$ cat config.mk
export PLATFORM = ihp-sg13g2
export DESIGN_NAME = fetch_stage
export DESIGN_NICKNAME = d
export VERILOG_FILES = /design/src/rtl/fetch_stage.sv
export SDC_FILE = /design/constraint.sdc
export NUM_CORES = 1
export LEC_CHECK = 0
export BUFFER_PORTS_ARGS = -buffer_cell sg13g2_buf_2
export CAP_MARGIN = 0
export CORE_ASPECT_RATIO = 1.2
export CORE_UTILIZATION = 40
export CTS_BUF_LIST = sg13g2_buf_16
export DETAILED_ROUTE_END_ITERATION = 10
export PLACE_DENSITY = 0.66
export SYNTH_ARGS = -nofsm -noshare
export SYNTH_HDL_FRONTEND = slang
export SYNTH_SLANG_ARGS = --single-unit
$ cat constraint.sdc
create_clock -name CLK -period 2.8 [get_ports CLK]
set_input_delay 0.42 -clock CLK [delete_from_list [all_inputs] [get_ports CLK]]
set_output_delay 0.42 -clock CLK [all_outputs]
set_load 0.05 [all_outputs]
$ cat src/rtl/fetch_stage.sv
// rtl/fetch_stage.sv - instruction fetch stage: PC, icache request and IF/ID register
// Optional feature macro: FETCH_PERF_EN adds saturating fetch/stall/flush counters.
module fetch_stage #(
   parameter logic [31:0] PC_INIT = 32'h0000_0000,
   parameter logic [31:0] HALT_OP = 32'hFFFF_FFFF
) (
   input  logic        CLK,
   input  logic        RST,
   input  logic        freeze,
   input  logic        flush,
   input  logic        redirect_en,
   input  logic [31:0] redirect_addr,
   input  logic        ihit,
   input  logic [31:0] imemload,
   output logic        imemREN,
   output logic [31:0] imemaddr,
   output logic [31:0] pc,
   output logic [31:0] ifid_instr,
   output logic [31:0] ifid_npc,
   output logic        ifid_valid,
`ifdef FETCH_PERF_EN
   output logic [31:0] perf_fetched,
   output logic [31:0] perf_stall,
   output logic [31:0] perf_flush,
`endif
   output logic        fetch_halted
);

   localparam logic [1:0] ST_RUN    = 2'd0;
   localparam logic [1:0] ST_MISS   = 2'd1;
   localparam logic [1:0] ST_HALTED = 2'd2;

   logic [1:0]  state_q, state_d;
   logic [31:0] pc_q, pc_d;
   logic [31:0] instr_q, instr_d;
   logic [31:0] npc_q, npc_d;
   logic        valid_q, valid_d;
   logic        fetch_ok;
   logic [31:0] pc_plus4;

   assign pc_plus4 = pc_q + 32'd4;

   // Priority: redirect > flush > freeze > fetch/miss; a halted stage ignores ihit.
   always_comb begin
      state_d  = state_q;
      pc_d     = pc_q;
      instr_d  = instr_q;
      npc_d    = npc_q;
      valid_d  = valid_q;
      fetch_ok = 1'b0;
      if (redirect_en) begin
         pc_d    = redirect_addr & ~32'h3;
         instr_d = 32'h0;
         npc_d   = 32'h0;
         valid_d = 1'b0;
         state_d = ST_RUN;
      end else if (flush) begin
         instr_d = 32'h0;
         npc_d   = 32'h0;
         valid_d = 1'b0;
         state_d = ST_RUN;
      end else if (freeze) begin
         state_d = state_q;
      end else if (state_q != ST_HALTED) begin
         if (ihit) begin
            fetch_ok = 1'b1;
            instr_d  = imemload;
            npc_d    = pc_plus4;
            valid_d  = 1'b1;
            if (imemload == HALT_OP) begin
               state_d = ST_HALTED;
            end else begin
               pc_d    = pc_plus4;
               state_d = ST_RUN;
            end
         end else begin
            instr_d = 32'h0;
            npc_d   = 32'h0;
            valid_d = 1'b0;
            state_d = ST_MISS;
         end
      end
   end

   always_ff @(posedge CLK) begin
      if (RST) begin
         state_q <= ST_RUN;
         pc_q    <= PC_INIT;
         instr_q <= 32'h0;
         npc_q   <= 32'h0;
         valid_q <= 1'b0;
      end else begin
         state_q <= state_d;
         pc_q    <= pc_d;
         instr_q <= instr_d;
         npc_q   <= npc_d;
         valid_q <= valid_d;
      end
   end

   assign imemREN      = (state_q != ST_HALTED);
   assign imemaddr     = pc_q;
   assign pc           = pc_q;
   assign ifid_instr   = instr_q;
   assign ifid_npc     = npc_q;
   assign ifid_valid   = valid_q;
   assign fetch_halted = (state_q == ST_HALTED);

`ifdef FETCH_PERF_EN
   logic [31:0] fetched_q, stall_q, flushcnt_q;
   logic        stall_ev, flush_ev;

   assign stall_ev = freeze | (~ihit & (state_q != ST_HALTED));
   assign flush_ev = flush | redirect_en;

   // Counters stick at all-ones rather than wrapping.
   always_ff @(posedge CLK) begin
      if (RST) begin
         fetched_q  <= 32'h0;
         stall_q    <= 32'h0;
         flushcnt_q <= 32'h0;
      end else begin
         if (fetch_ok && fetched_q != 32'hFFFF_FFFF) fetched_q <= fetched_q + 32'd1;
         if (stall_ev && stall_q != 32'hFFFF_FFFF) stall_q <= stall_q + 32'd1;
         if (flush_ev && flushcnt_q != 32'hFFFF_FFFF) flushcnt_q <= flushcnt_q + 32'd1;
      end
   end

   assign perf_fetched = fetched_q;
   assign perf_stall   = stall_q;
   assign perf_flush   = flushcnt_q;
`endif

endmodule

# ---- Word level (Yosys, flattened, before mapping)
# Index checks and enable logic that the tools add are counted.
dict set report totals {
  ff_bits 99
  input_bits 70
  word_cells 34
  output_inout_bits 131
}
dict set report classes {
  n_reduce_logical 7
  addsub 1
  eq_ne 6
  muxes 11
  n_bitwise 3
}
# cell n
set ops {}
lappend ops {{2-to-1 mux 32 bit} 8}
lappend ops {{adder 32 x 3 -> 32 bit, second input constant} 1}
lappend ops {{equality test 32 bit, second input constant} 1}
lappend ops {{AND reduction 5 bit} 2}
lappend ops {{2-to-1 mux 2 bit} 2}
lappend ops {{!= test 2 x 1 -> 1 bit, second input constant} 2}
lappend ops {{!= test 2 bit, second input constant} 2}
lappend ops {{nonzero test 2 bit} 2}
lappend ops {{NOT 1 bit} 3}
lappend ops {{OR reduction 3 bit} 1}
lappend ops {{equality test 2 bit, second input constant} 1}
lappend ops {{AND reduction 2 bit} 1}
lappend ops {{OR reduction 2 bit} 1}
lappend ops {{2-to-1 mux 1 bit} 1}

# ---- Longest topological paths before layout
# Gate-level depths: netlist of run 1.
dict set report logic_depth {
  ltp_word 7
  ltp_mapped 10
  mapped_depth_nobuf 6
}

# ---- Worst setup path after synthesis of run 1
# No wires, ideal clock.
dict set report synth_timing {
  path_kind {register to register}
  startpoint {register pc_q[2] (netlist: imemaddr[2])}
  endpoint {register pc_q[31] (netlist: imemaddr[31])}
  stages_incl_launch_ff 10
  synth_period_minus_slack_ns 1.648
  setup_ns 0.122
  path_buffers 3
  arrival_ns 1.526
  t_required_ns 2.678
  setup_slack_ns 1.152
  cell_sequence {dfrbpq_1 > buf_8 > and4_1 > buf_8 > nand4_1 > buf_4 > nor4_2 > nand4_1 > xor2_1 > a21oi_2}
}
dict set report synth_between {
  elab_chain_cells 7
}
# item line_no
set synth_rtl {}
lappend synth_rtl {{start: declaration} 34} ;# logic [31:0] pc_q, pc_d;
lappend synth_rtl {{start signal: assignment} 94} ;# pc_q <= pc_d;
lappend synth_rtl {{adder 32 x 3 -> 32 bit} 41} ;# assign pc_plus4 = pc_q + 32'd4;
lappend synth_rtl {{2-to-1 mux 32 bit} 70} ;# if (imemload == HALT_OP) begin
lappend synth_rtl {{2-to-1 mux 32 bit} 65} ;# if (ihit) begin
lappend synth_rtl {{2-to-1 mux 32 bit} 64} ;# end else if (state_q != ST_HALTED) begin
lappend synth_rtl {{2-to-1 mux 32 bit} 62} ;# end else if (freeze) begin
lappend synth_rtl {{2-to-1 mux 32 bit} 57} ;# end else if (flush) begin
lappend synth_rtl {{2-to-1 mux 32 bit} 51} ;# if (redirect_en) begin
# Every way passes these cells. The select of a mux whose other input is x is not followed.
# A chain may end at the register's enable or synchronous reset.

# ---- Final worst setup path of run 1
dict set report layout_timing {
  startpoint {register pc_q[3] (netlist: imemaddr[3])}
  endpoint {register pc_q[24] (netlist: imemaddr[24])}
}
# The elaborated chain is that of the path after synthesis.

==> results of run 1 <==
[synth_stat cells (2+ instances only)]
cell type | count | area, um2
dfrbpq_1 | 95 | 4654
nand2_1 | 72 | 522.5
buf_1 | 66 | 479.0
a21oi_1 | 62 | 562.5
nand3_1 | 50 | 453.6
o21ai_1 | 46 | 417.3
nor2_1 | 32 | 232.2
xor2_1 | 30 | 435.5
xnor2_1 | 26 | 377.4
nand4_1 | 22 | 239.5
a22oi_1 | 12 | 130.2
buf_2 | 9 | 81.65
and2_1 | 8 | 72.58
buf_8 | 5 | 117.9
inv_1 | 5 | 27.22
and4_1 | 4 | 58.06
nor3_1 | 4 | 36.29
buf_4 | 3 | 43.55
a21o_1 | 2 | 25.40
a21oi_2 | 2 | 29.03
inv_4 | 2 | 21.77
nor3_2 | 2 | 32.66
nor4_1 | 2 | 21.77
or2_1 | 2 | 18.14
[sequential cells by signal, indices dropped and copies added, names as in the netlist]
signal      flops
ifid_instr     32
ifid_npc       30
ifid_valid      1
imemaddr       30
state_q         2
[cells in the final DEF (no fill, tap or decap), drive strengths merged]
| cell type | n |
|---|---|
| a21o | 2 |
| a21oi | 64 |
| a22oi | 12 |
| and2 | 8 |
| and3 | 1 |
| and4 | 4 |
| buf | 255 |
| dfrbpq | 95 |
| inv | 8 |
| nand2 | 72 |
| nand2b | 1 |
| nand3 | 50 |
| nand3b | 1 |
| nand4 | 22 |
| nor2 | 33 |
| nor3 | 6 |
| nor4 | 3 |
| o21ai | 46 |
| or2 | 2 |
| tiehi | 95 |
| tielo | 6 |
| xnor2 | 26 |
| xor2 | 30 |
[worst min-delay path by stage]
stage / from / to / slack, ps / depth (start not counted)
after global routing: ifid_npc[17]$_SDFFE_PP0P_ / ifid_npc[17]$_SDFFE_PP0P_ / 310 / 2
after floorplan: state_q[1]$_SDFFE_PP0P_ / state_q[1]$_SDFFE_PP0P_ / 270 / 2
final: ifid_npc[17]$_SDFFE_PP0P_ / ifid_npc[17]$_SDFFE_PP0P_ / 280 / 2
after detailed placement: ifid_npc[17]$_SDFFE_PP0P_ / ifid_npc[17]$_SDFFE_PP0P_ / 280 / 2
after global placement: ifid_npc[26]$_SDFFE_PP0P_ / ifid_npc[26]$_SDFFE_PP0P_ / 270 / 2
after CTS: ifid_npc[17]$_SDFFE_PP0P_ / ifid_npc[17]$_SDFFE_PP0P_ / 290 / 2
[cells by family after synthesis]
kind of cell,synth area share
flops,0.5074
other cells,0.001583
xor+xnor,0.08863
buf+inv,0.08408
simple gates,0.1913
compound gates,0.1270
[final cells by class]
| class | instances | area share |
|---|---|---|
| Timing Repair Buffer | 238 | 0.1727 |
| Sequential cell | 95 | 0.3872 |
| Clock inverter | 1 | 0.0004528 |
| Inverter | 7 | 0.004075 |
| Tie cell | 101 | 0.06098 |
| Multi-Input combinational cell | 383 | 0.3105 |
| Clock buffer | 17 | 0.06415 |
[layer usage]
layer	global-route usage	vias to the layer above	wire, um
Metal2	0.2106	2043	11440
Metal4	0.002272	0	540
Metal5	0	-	0
Metal3	0.1289	75	9356
Metal1	-	2430	-
[power by group through the flow]
stage	Sequential (uW)	Combinational [uW]	Clock, uW
after floorplan	1980	177	0
after global placement	1930	323	0
after detailed placement	1930	325	0
after CTS	1910	326	1300
after global routing	1920	353	1350
final	1910	326	1280
[stage by stage]
step	total power (uW)	std cells	hold slack [ps]	worst slack, ps
4_1_cts	3543	842	286.0	935.1
3_5_place_dp	2255	824	278.8	867.6
3_3_place_gp	2250	824	274.6	886.5
6_report	3520	842	279.7	951.6
2_1_floorplan	2153	669	273.6	1152
5_1_grt	3617	842	306.1	782.9
[worst register-to-register path: cells and delay by family (launching register included)]
family / cells / stage delay [ps]
AO/OA/AOI/OAI: 1 / 90
XOR/XNOR: 1 / 130
buffers and inverters: 2 / 380
flip-flops: 1 / 270
AND/OR/NAND/NOR: 4 / 860
==> results by group, run 1 <==
Critical path
  – Reg2reg start: imemaddr[3]$_SDFFE_PP0P_
  – Worst path slowest cell: nand4_1
  – CP bufs+invs: 2
  – CP delay by family, top: simple AND/OR/NAND/NOR gates
  – Crit path from: imemaddr[3]$_SDFFE_PP0P_
  – CP endpoint kind: register
  – CP Depth: 8
  – Arr. time, crit path: 1930 ps
  – RR Endpoint: imemaddr[24]$_SDFFE_PP0P_
  – CP required: 2890 ps
  – Setup crit start kind: register
  – Max stage delay on crit path: 290 ps
  – Reg2Reg Depth: 8
  – CP Class: register to register
  – Worst setup path end: imemaddr[24]$_SDFFE_PP0P_
  – Crit-path max FO: 8
  – CP Cell Sequence: and4_1 -> nand4_1 -> buf_1 -> nor3_2 -> buf_1 -> nand4_1 -> xor2_1 -> a21oi_1
  – FF-to-FF setup slack: 950 ps

Floorplan
  – FP Rows: 43
  – Ports: 201
  – N_taps: 0
  – Die area: 0.03480 mm2
  – Core Box Area: 0.02239 mm2
  – Initial Util: 0.4096
  – Die width: 173.2 um
  – Die Height: 200.9 um

Placed design
  – Placed cell areas: 0.01124 mm2
  – I/O Buffers: 192
  – Post-DP HPWL: 17750 um
  – Gpl congestion: 0.6016

Detailed routing
  – Drt pass-1 iters: 4
  – Wirelength, routed: 21330 um
  – Via/cell ratio: 5.401
  – Drt drc: 0
  – Via count: 4548
  – Wire per inst: 25.34 um
  – DR iter-0 viols: 234
  – Post-route ant nets: 0

Layout
  – Area of the multi-input gates: 0.003732 mm2
  – Number of fill cells: 1296
  – Final Cell Area: 0.01202 mm2
  – Antenna diodes: 0
  – Share of cells above drive strength 1: 0.2577
  – Layout Utilization: 0.5368
  – Layout area overhead: 31.06%
  – Layout Nets: 913
  – FF/Latch Area: 0.004654 mm2

Synth
  – Yosys cell types: 31
  – Mapped Cells: 570
  – Seq/Total Area, Yosys: 0.5074
  – Ys flop type: dfrbpq_1
  – Syn_area_per_cell: 16.09 um2
  – Synth warn: 1
  – Post-Syn Area: 0.009172 mm2
  – Flops & latches, synth: 95

Timing
  – Clock skew: 3.514 ps
  – Slew margin rel.: 0.8310
  – Final Cycle Share: 0.6601
  – Fin. max-slew vios: 0
  – Post-layout min period: 1848 ps
  – Setup violators final: 0
  – RSZ-0062 raised after global routing: no
  – Slew of the pin with the lowest slew margin: 423.8 ps
  – Setup TNS: 0 ps
  – Hold Violations, Final: 0
  – Fmax: 541.0 MHz
  – Max-fanout violation count: 1

Power and ir drop
  – Worst VDD drop: 4.756 mV
  – Share of total power in combinational logic: 0.093
  – Seq pwr share: 0.544
  – Clock Power Share: 0.363
  – Sw Pwr: 664.7 uW
  – Switching Share: 0.1888
  – Internal power: 2855 uW
  – Pleak: 0.7093 uW
  – PD cells: 292.8 mW/mm2

GRT
  – Vias in the first global route: 4818
  – Largest net degree at the start of global routing: 17
  – GR Overflow Total: 0
  – Initial antenna violation count: 0
  – First-pass GRT wire length: 32680 um
  – Total global-route track usage: 0.08270

Clocking
  – H-tree levels: 4
  – Post-cts resize count: 0
  – Clk sink count: 95
  – Clock-pin slew on the worst setup and hold paths: 30 ps
  – Hold_buf cts: 0
  – Postcts setup bufs: 0
  – Clk root buf: buf_16
  – Clk buf depth: 2
  – Clock Latency Late Sink: 210 ps
  – Total CTS buffers: 17
  – CTS tree: built

Worst hold path
  – Worst hold-check path type: register to register

Status
  – Status: finished, violations left
  – Failing checks: max-fanout violations

Run
  – MaxCap Viol Count: 0
Note: power is estimated with default switching activity, not from simulation.
==> run 2, diff against run 1 <==
- clock period: 2.8 -> 1.8 ns (I/O delays scaled with it)
==> run 2 against run 1 <==
The run still ends with max-fanout violations unresolved. Sequential cell count did not move. Critical endpoint is now imemaddr[17]$_SDFFE_PP0P_. Clock-buffer cell count is the same. Die area stayed put. Cell area up 1.1%. Maximum frequency increased by 15%. Via count is 0.53% higher. Combinational power increased by 59%. Worst setup slack got worse by 760 ps. Clock power grew 55%. Clock skew is 8.6 ps higher. Global-route usage about the same. Final cell count increased by 1.5%.
==> results by group, run 2 (synthesis gave the netlist of run 1 again) <==
Status
  – Status: finished, violations left
  – Failing checks: max-fanout violations

Floorplan
  – Die Height: 200.9 um
  – Die width: 173.2 um
  – Initial Util: 0.4096
  – Die area: 0.03480 mm2
  – Core Box Area: 0.02239 mm2
  – FP Rows: 43
  – Ports: 201
  – N_taps: 0

Layout
  – Non-Filler Instances: 855
  – Max FFs per register: 32
  – Commonest cells after routing, fill and taps aside: buf_2 (192), dfrbpq_1 (95), tiehi (95), nand2_1 (72), a21oi_1 (62)
  – Antenna diodes: 0
  – Layout area overhead: 32.44%
  – Layout Nets: 926
  – Commonest non-fill, non-tap cell in the layout: buf_2
  – Share of cells above drive strength 1: 0.2561

Detailed routing
  – Drt drc: 0
  – Via/cell ratio: 5.347
  – Wire per inst: 24.74 um
  – Drt pass-1 iters: 4
  – DR iter-0 viols: 234
  – Wirelength, routed: 21150 um
  – Via count: 4572
  – Post-route ant nets: 0

Timing
  – Fmax: 623.4 MHz
  – Slew margin rel.: 0.8757
  – Final Cycle Share: 0.8911
  – Max-fanout violation count: 1
  – Hold Violations, Final: 0
  – Setup violators final: 0
  – RSZ-0062 raised after global routing: no
  – Hold_ws: 231.3 ps
  – Post-layout min period: 1604 ps
  – Clock skew: 12.08 ps
  – Fin. max-slew vios: 0
  – Setup TNS: 0 ps
  – Slew of the pin with the lowest slew margin: 311.6 ps

Clocking
  – CTS tree: built
  – Post-cts resize count: 0
  – Hold_buf cts: 0
  – Clk root buf: buf_16
  – Clock-pin slew on the worst setup and hold paths: 20 ps
  – Clock Latency Late Sink: 220 ps
  – Clk buf depth: 2
  – Total CTS buffers: 17
  – Postcts setup bufs: 0
  – H-tree levels: 4
  – Clk sink count: 95

Critical path
  – Reg2reg start: imemaddr[3]$_SDFFE_PP0P_
  – Crit-path max FO: 7
  – Arr. time, crit path: 1690 ps
  – Reg2Reg Depth: 7
  – CP endpoint kind: register
  – RR Endpoint: imemaddr[17]$_SDFFE_PP0P_
  – Setup crit start kind: register
  – CP Class: register to register
  – CP required: 1880 ps
  – FF-to-FF setup slack: 200 ps

GRT
  – First-pass GRT wire length: 32470 um
  – Largest net degree at the start of global routing: 17
  – Total global-route track usage: 0.08247
  – Initial antenna violation count: 0
  – Vias in the first global route: 4816
  – GR Overflow Total: 0

Power and ir drop
  – Worst VDD drop: 8.202 mV
  – Total power: 5467 uW
  – Pleak: 0.7003 uW
  – PD cells: 450.1 mW/mm2

Placed design
  – I/O Buffers: 192
  – Gpl congestion: 0.6024
  – Post-DP HPWL: 17630 um
  – Placed Instances: 836

Worst hold path
  – Hold depth: 3
  – Hold endpoint: imemaddr[2]$_SDFFE_PP0P_
  – Worst hold-check path type: input port to register
  – Hold path startpoint: redirect_addr[2]

Run
  – MaxCap Viol Count: 0
[run 2: worst max path at each step]
stage               cells after the start                     start                        end
finish                                  7  imemaddr[3]$_SDFFE_PP0P_  imemaddr[17]$_SDFFE_PP0P_
global route                            7  imemaddr[3]$_SDFFE_PP0P_  imemaddr[31]$_SDFFE_PP0P_
floorplan                               9  imemaddr[2]$_SDFFE_PP0P_  imemaddr[31]$_SDFFE_PP0P_
detailed placement                      9              imemload[15]  imemaddr[11]$_SDFFE_PP0P_
global placement                        9              imemload[15]  imemaddr[17]$_SDFFE_PP0P_
CTS                                     8  imemaddr[3]$_SDFFE_PP0P_  ifid_npc[24]$_SDFFE_PP0P_
[run 2: worst max-delay path, cell delays in order, from the launching register on]
cell,delay (ps)
dfrbpq_1,260
and4_1,210
buf_1,130
and4_1,280
nand3_1,220
nor3_1,160
xnor2_1,120
a21oi_1,80
[run 2: where the power goes]
part           internal (uW)  switching [uW]
Clock                   1360             615
Combinational            155             362
Sequential              2920            47.0
[run 2: stage by stage]
step / utilization / worst slack (ps) / area [um2]
final: 0.5425 / 195.9 / 12150
after global routing: 0.5425 / 0.1934 / 12150
after CTS: 0.5414 / 130.9 / 12120
after detailed placement: 0.5068 / 140.1 / 11350
after global placement: 0.5068 / 139.7 / 11350
after floorplan: - / 152.5 / 9890
[run 2: layout make-up]
| cell class | count | area (um2) |
|---|---|---|
| fill | 1298 | 10240 |
| sequential | 95 | 4654 |
| multi-input combinational | 383 | 3732 |
| timing repair buffer | 251 | 2203 |
| clock buffer | 17 | 771.1 |
| tie | 101 | 733.0 |
| inverter | 7 | 48.99 |
| clock inverter | 1 | 5.443 |
[run 2: layer usage]
metal,track usage,wire [um],vias to the layer above
Metal1,-,-,2451
Metal2,0.2118,11520,2061
Metal3,0.1284,9419,57
Metal4,0.0006683,214,3
Metal5,0,2,-
==> run 3, diff against run 2 <==
- PLACE_DENSITY: 0.66 -> 0.7
==> run 3 against run 2 <==
The flow still finishes with violations (max-fanout violations). Sequential cell count did not move. Die area did not move. Sequential share of layout area rose by 0.11 points. Final cell count fell by 0.12%. Non-clock buffer count fell by 1. Critical endpoint is now imemaddr[28]$_SDFFE_PP0P_.
==> results by group, run 3 (synthesis gave the netlist of run 1 again) <==
Status
  – Status: finished, violations left
  – Failing checks: max-fanout violations

Layout
  – Commonest non-fill, non-tap cell in the layout: buf_2
  – Max FFs per register: 32
  – Share of cells above drive strength 1: 0.2564
  – Antenna diodes: 0
  – Layout Nets: 925
  – Layout Utilization: 0.5409
  – Layout area overhead: 32.05%
  – Commonest cells after routing, fill and taps aside: buf_2 (194), dfrbpq_1 (95), tiehi (95), nand2_1 (72), a21oi_1 (62)

Floorplan
  – Die Height: 200.9 um
  – FP Rows: 43
  – Die area: 0.03480 mm2
  – Die width: 173.2 um
  – Initial Util: 0.4096
  – N_taps: 0
  – Core Box Area: 0.02239 mm2
  – Ports: 201

Detailed routing
  – Routed wl Metal3: 9496 um
  – Drt pass-1 iters: 4
  – Via count: 4553
  – Wire per inst: 25.31 um
  – Drt drc: 0
  – Wirelength, routed: 21620 um
  – Via/cell ratio: 5.331
  – Post-route ant nets: 0
  – Metal4 wire length: 220 um
  – DRT Metal2 WL: 11900 um
  – DR iter-0 viols: 216

GRT
  – Initial antenna violation count: 0
  – Total global-route track usage: 0.08353
  – First-pass GRT wire length: 32590 um
  – Vias in the first global route: 4756
  – GR Overflow Total: 0
  – Largest net degree at the start of global routing: 17

Timing
  – Setup violators final: 0
  – Fmax: 595.2 MHz
  – Fin. max-slew vios: 0
  – Post-layout min period: 1680 ps
  – RSZ-0062 raised after global routing: no
  – Slew margin rel.: 0.8761
  – Slew of the pin with the lowest slew margin: 310.5 ps
  – Max-fanout violation count: 1
  – Final Cycle Share: 0.9333
  – Setup TNS: 0 ps
  – Hold Violations, Final: 0
  – Clock skew: 15.39 ps

Clocking
  – Total CTS buffers: 17
  – CTS tree: built
  – Clk root buf: buf_16
  – Clock-pin slew on the worst setup and hold paths: 30 ps
  – Clk buf depth: 2
  – Postcts setup bufs: 0
  – Hold_buf cts: 0
  – Post-cts resize count: 0
  – Clk sink count: 95
  – H-tree levels: 4
  – Clock Latency Late Sink: 220 ps

Critical path
  – Setup crit start kind: register
  – CP bufs+invs: 2
  – CP Cell Sequence: and4_1 -> nand4_1 -> buf_1 -> nor3_2 -> buf_1 -> nand4_1 -> xor2_1 -> a21oi_1
  – Crit-path max FO: 8
  – Arr. time, crit path: 1770 ps
  – CP required: 1890 ps
  – CP endpoint kind: register
  – Max stage delay on crit path: 260 ps
  – CP Class: register to register
  – CP delay by family, top: simple AND/OR/NAND/NOR gates
  – Worst path slowest cell: dfrbpq_1

Placed design
  – I/O Buffers: 192
  – Gpl congestion: 0.5949
  – Post-DP HPWL: 17660 um

Power and ir drop
  – Switching Share: 0.1899
  – Clock Power Share: 0.364
  – PD cells: 452.8 mW/mm2
  – Worst VDD drop: 11.14 mV
  – Share of total power in combinational logic: 0.094
  – Pleak: 0.7021 uW
  – Internal power: 4442 uW
  – Seq pwr share: 0.542
  – Total power: 5484 uW
  – Sw Pwr: 1042 uW

Run
  – MaxCap Viol Count: 0

Worst hold path
  – Worst hold-check path type: input port to register
[run 3: cell types whose count changed in the layout (fill, tap and decap cells not counted), sizes merged]
cell / delta
buf: -1
[run 3: area by class of cell]
class	count	area [um2]
clock buffer	17	771.1
clock inverter	1	5.443
fill	1307	10280
inverter	7	48.99
multi-input combinational	383	3732
sequential	95	4654
tie	101	733.0
timing repair buffer	250	2166
[run 3: path summary, 6_finish.rpt]
path | startpoint | end | slack (ps) | cells after the start
worst max register to register | imemaddr[3]$_SDFFE_PP0P_ | imemaddr[28]$_SDFFE_PP0P_ | 120 | 8
worst min register to register | ifid_npc[28]$_SDFFE_PP0P_ | ifid_npc[28]$_SDFFE_PP0P_ | 280 | 2
worst min-delay path | redirect_addr[3] | imemaddr[3]$_SDFFE_PP0P_ | 230 | 3
worst max-delay path | imemaddr[3]$_SDFFE_PP0P_ | imemaddr[28]$_SDFFE_PP0P_ | 120 | 8
[run 3: tightest hold or removal path: stages]
cell and delay (ps):
buf_2 60, nor2_1 50, nor3_1 40
[run 3: stage by stage]
step | setup slack [ps] | cells | hold WS [ps] | cell area [um2]
final | 120.0 | 854 | 225.3 | 12110
after global routing | 0.5214 | 854 | 189.1 | 12110
after CTS | 137.9 | 854 | 211.8 | 12110
after detailed placement | 170.8 | 836 | 275.4 | 11330
after global placement | 140.4 | 836 | 270.6 | 11330
after floorplan | 152.5 | 669 | 273.6 | 9890
[run 3: power groups by stage]
stage | logic, uW | registers (uW) | clock network [uW]
3_3_place_gp | 510 | 2990 | 0
6_report | 516 | 2970 | 2000
2_1_floorplan | 276 | 3070 | 0
4_1_cts | 514 | 2970 | 2030
5_1_grt | 555 | 2980 | 2100
3_5_place_dp | 513 | 3000 | 0
[run 3: per-layer routing]
layer,share of wire,global-route usage
Metal2,0.55,0.2157
Metal3,0.44,0.1297
Metal4,0.010,0
Metal5,0,0
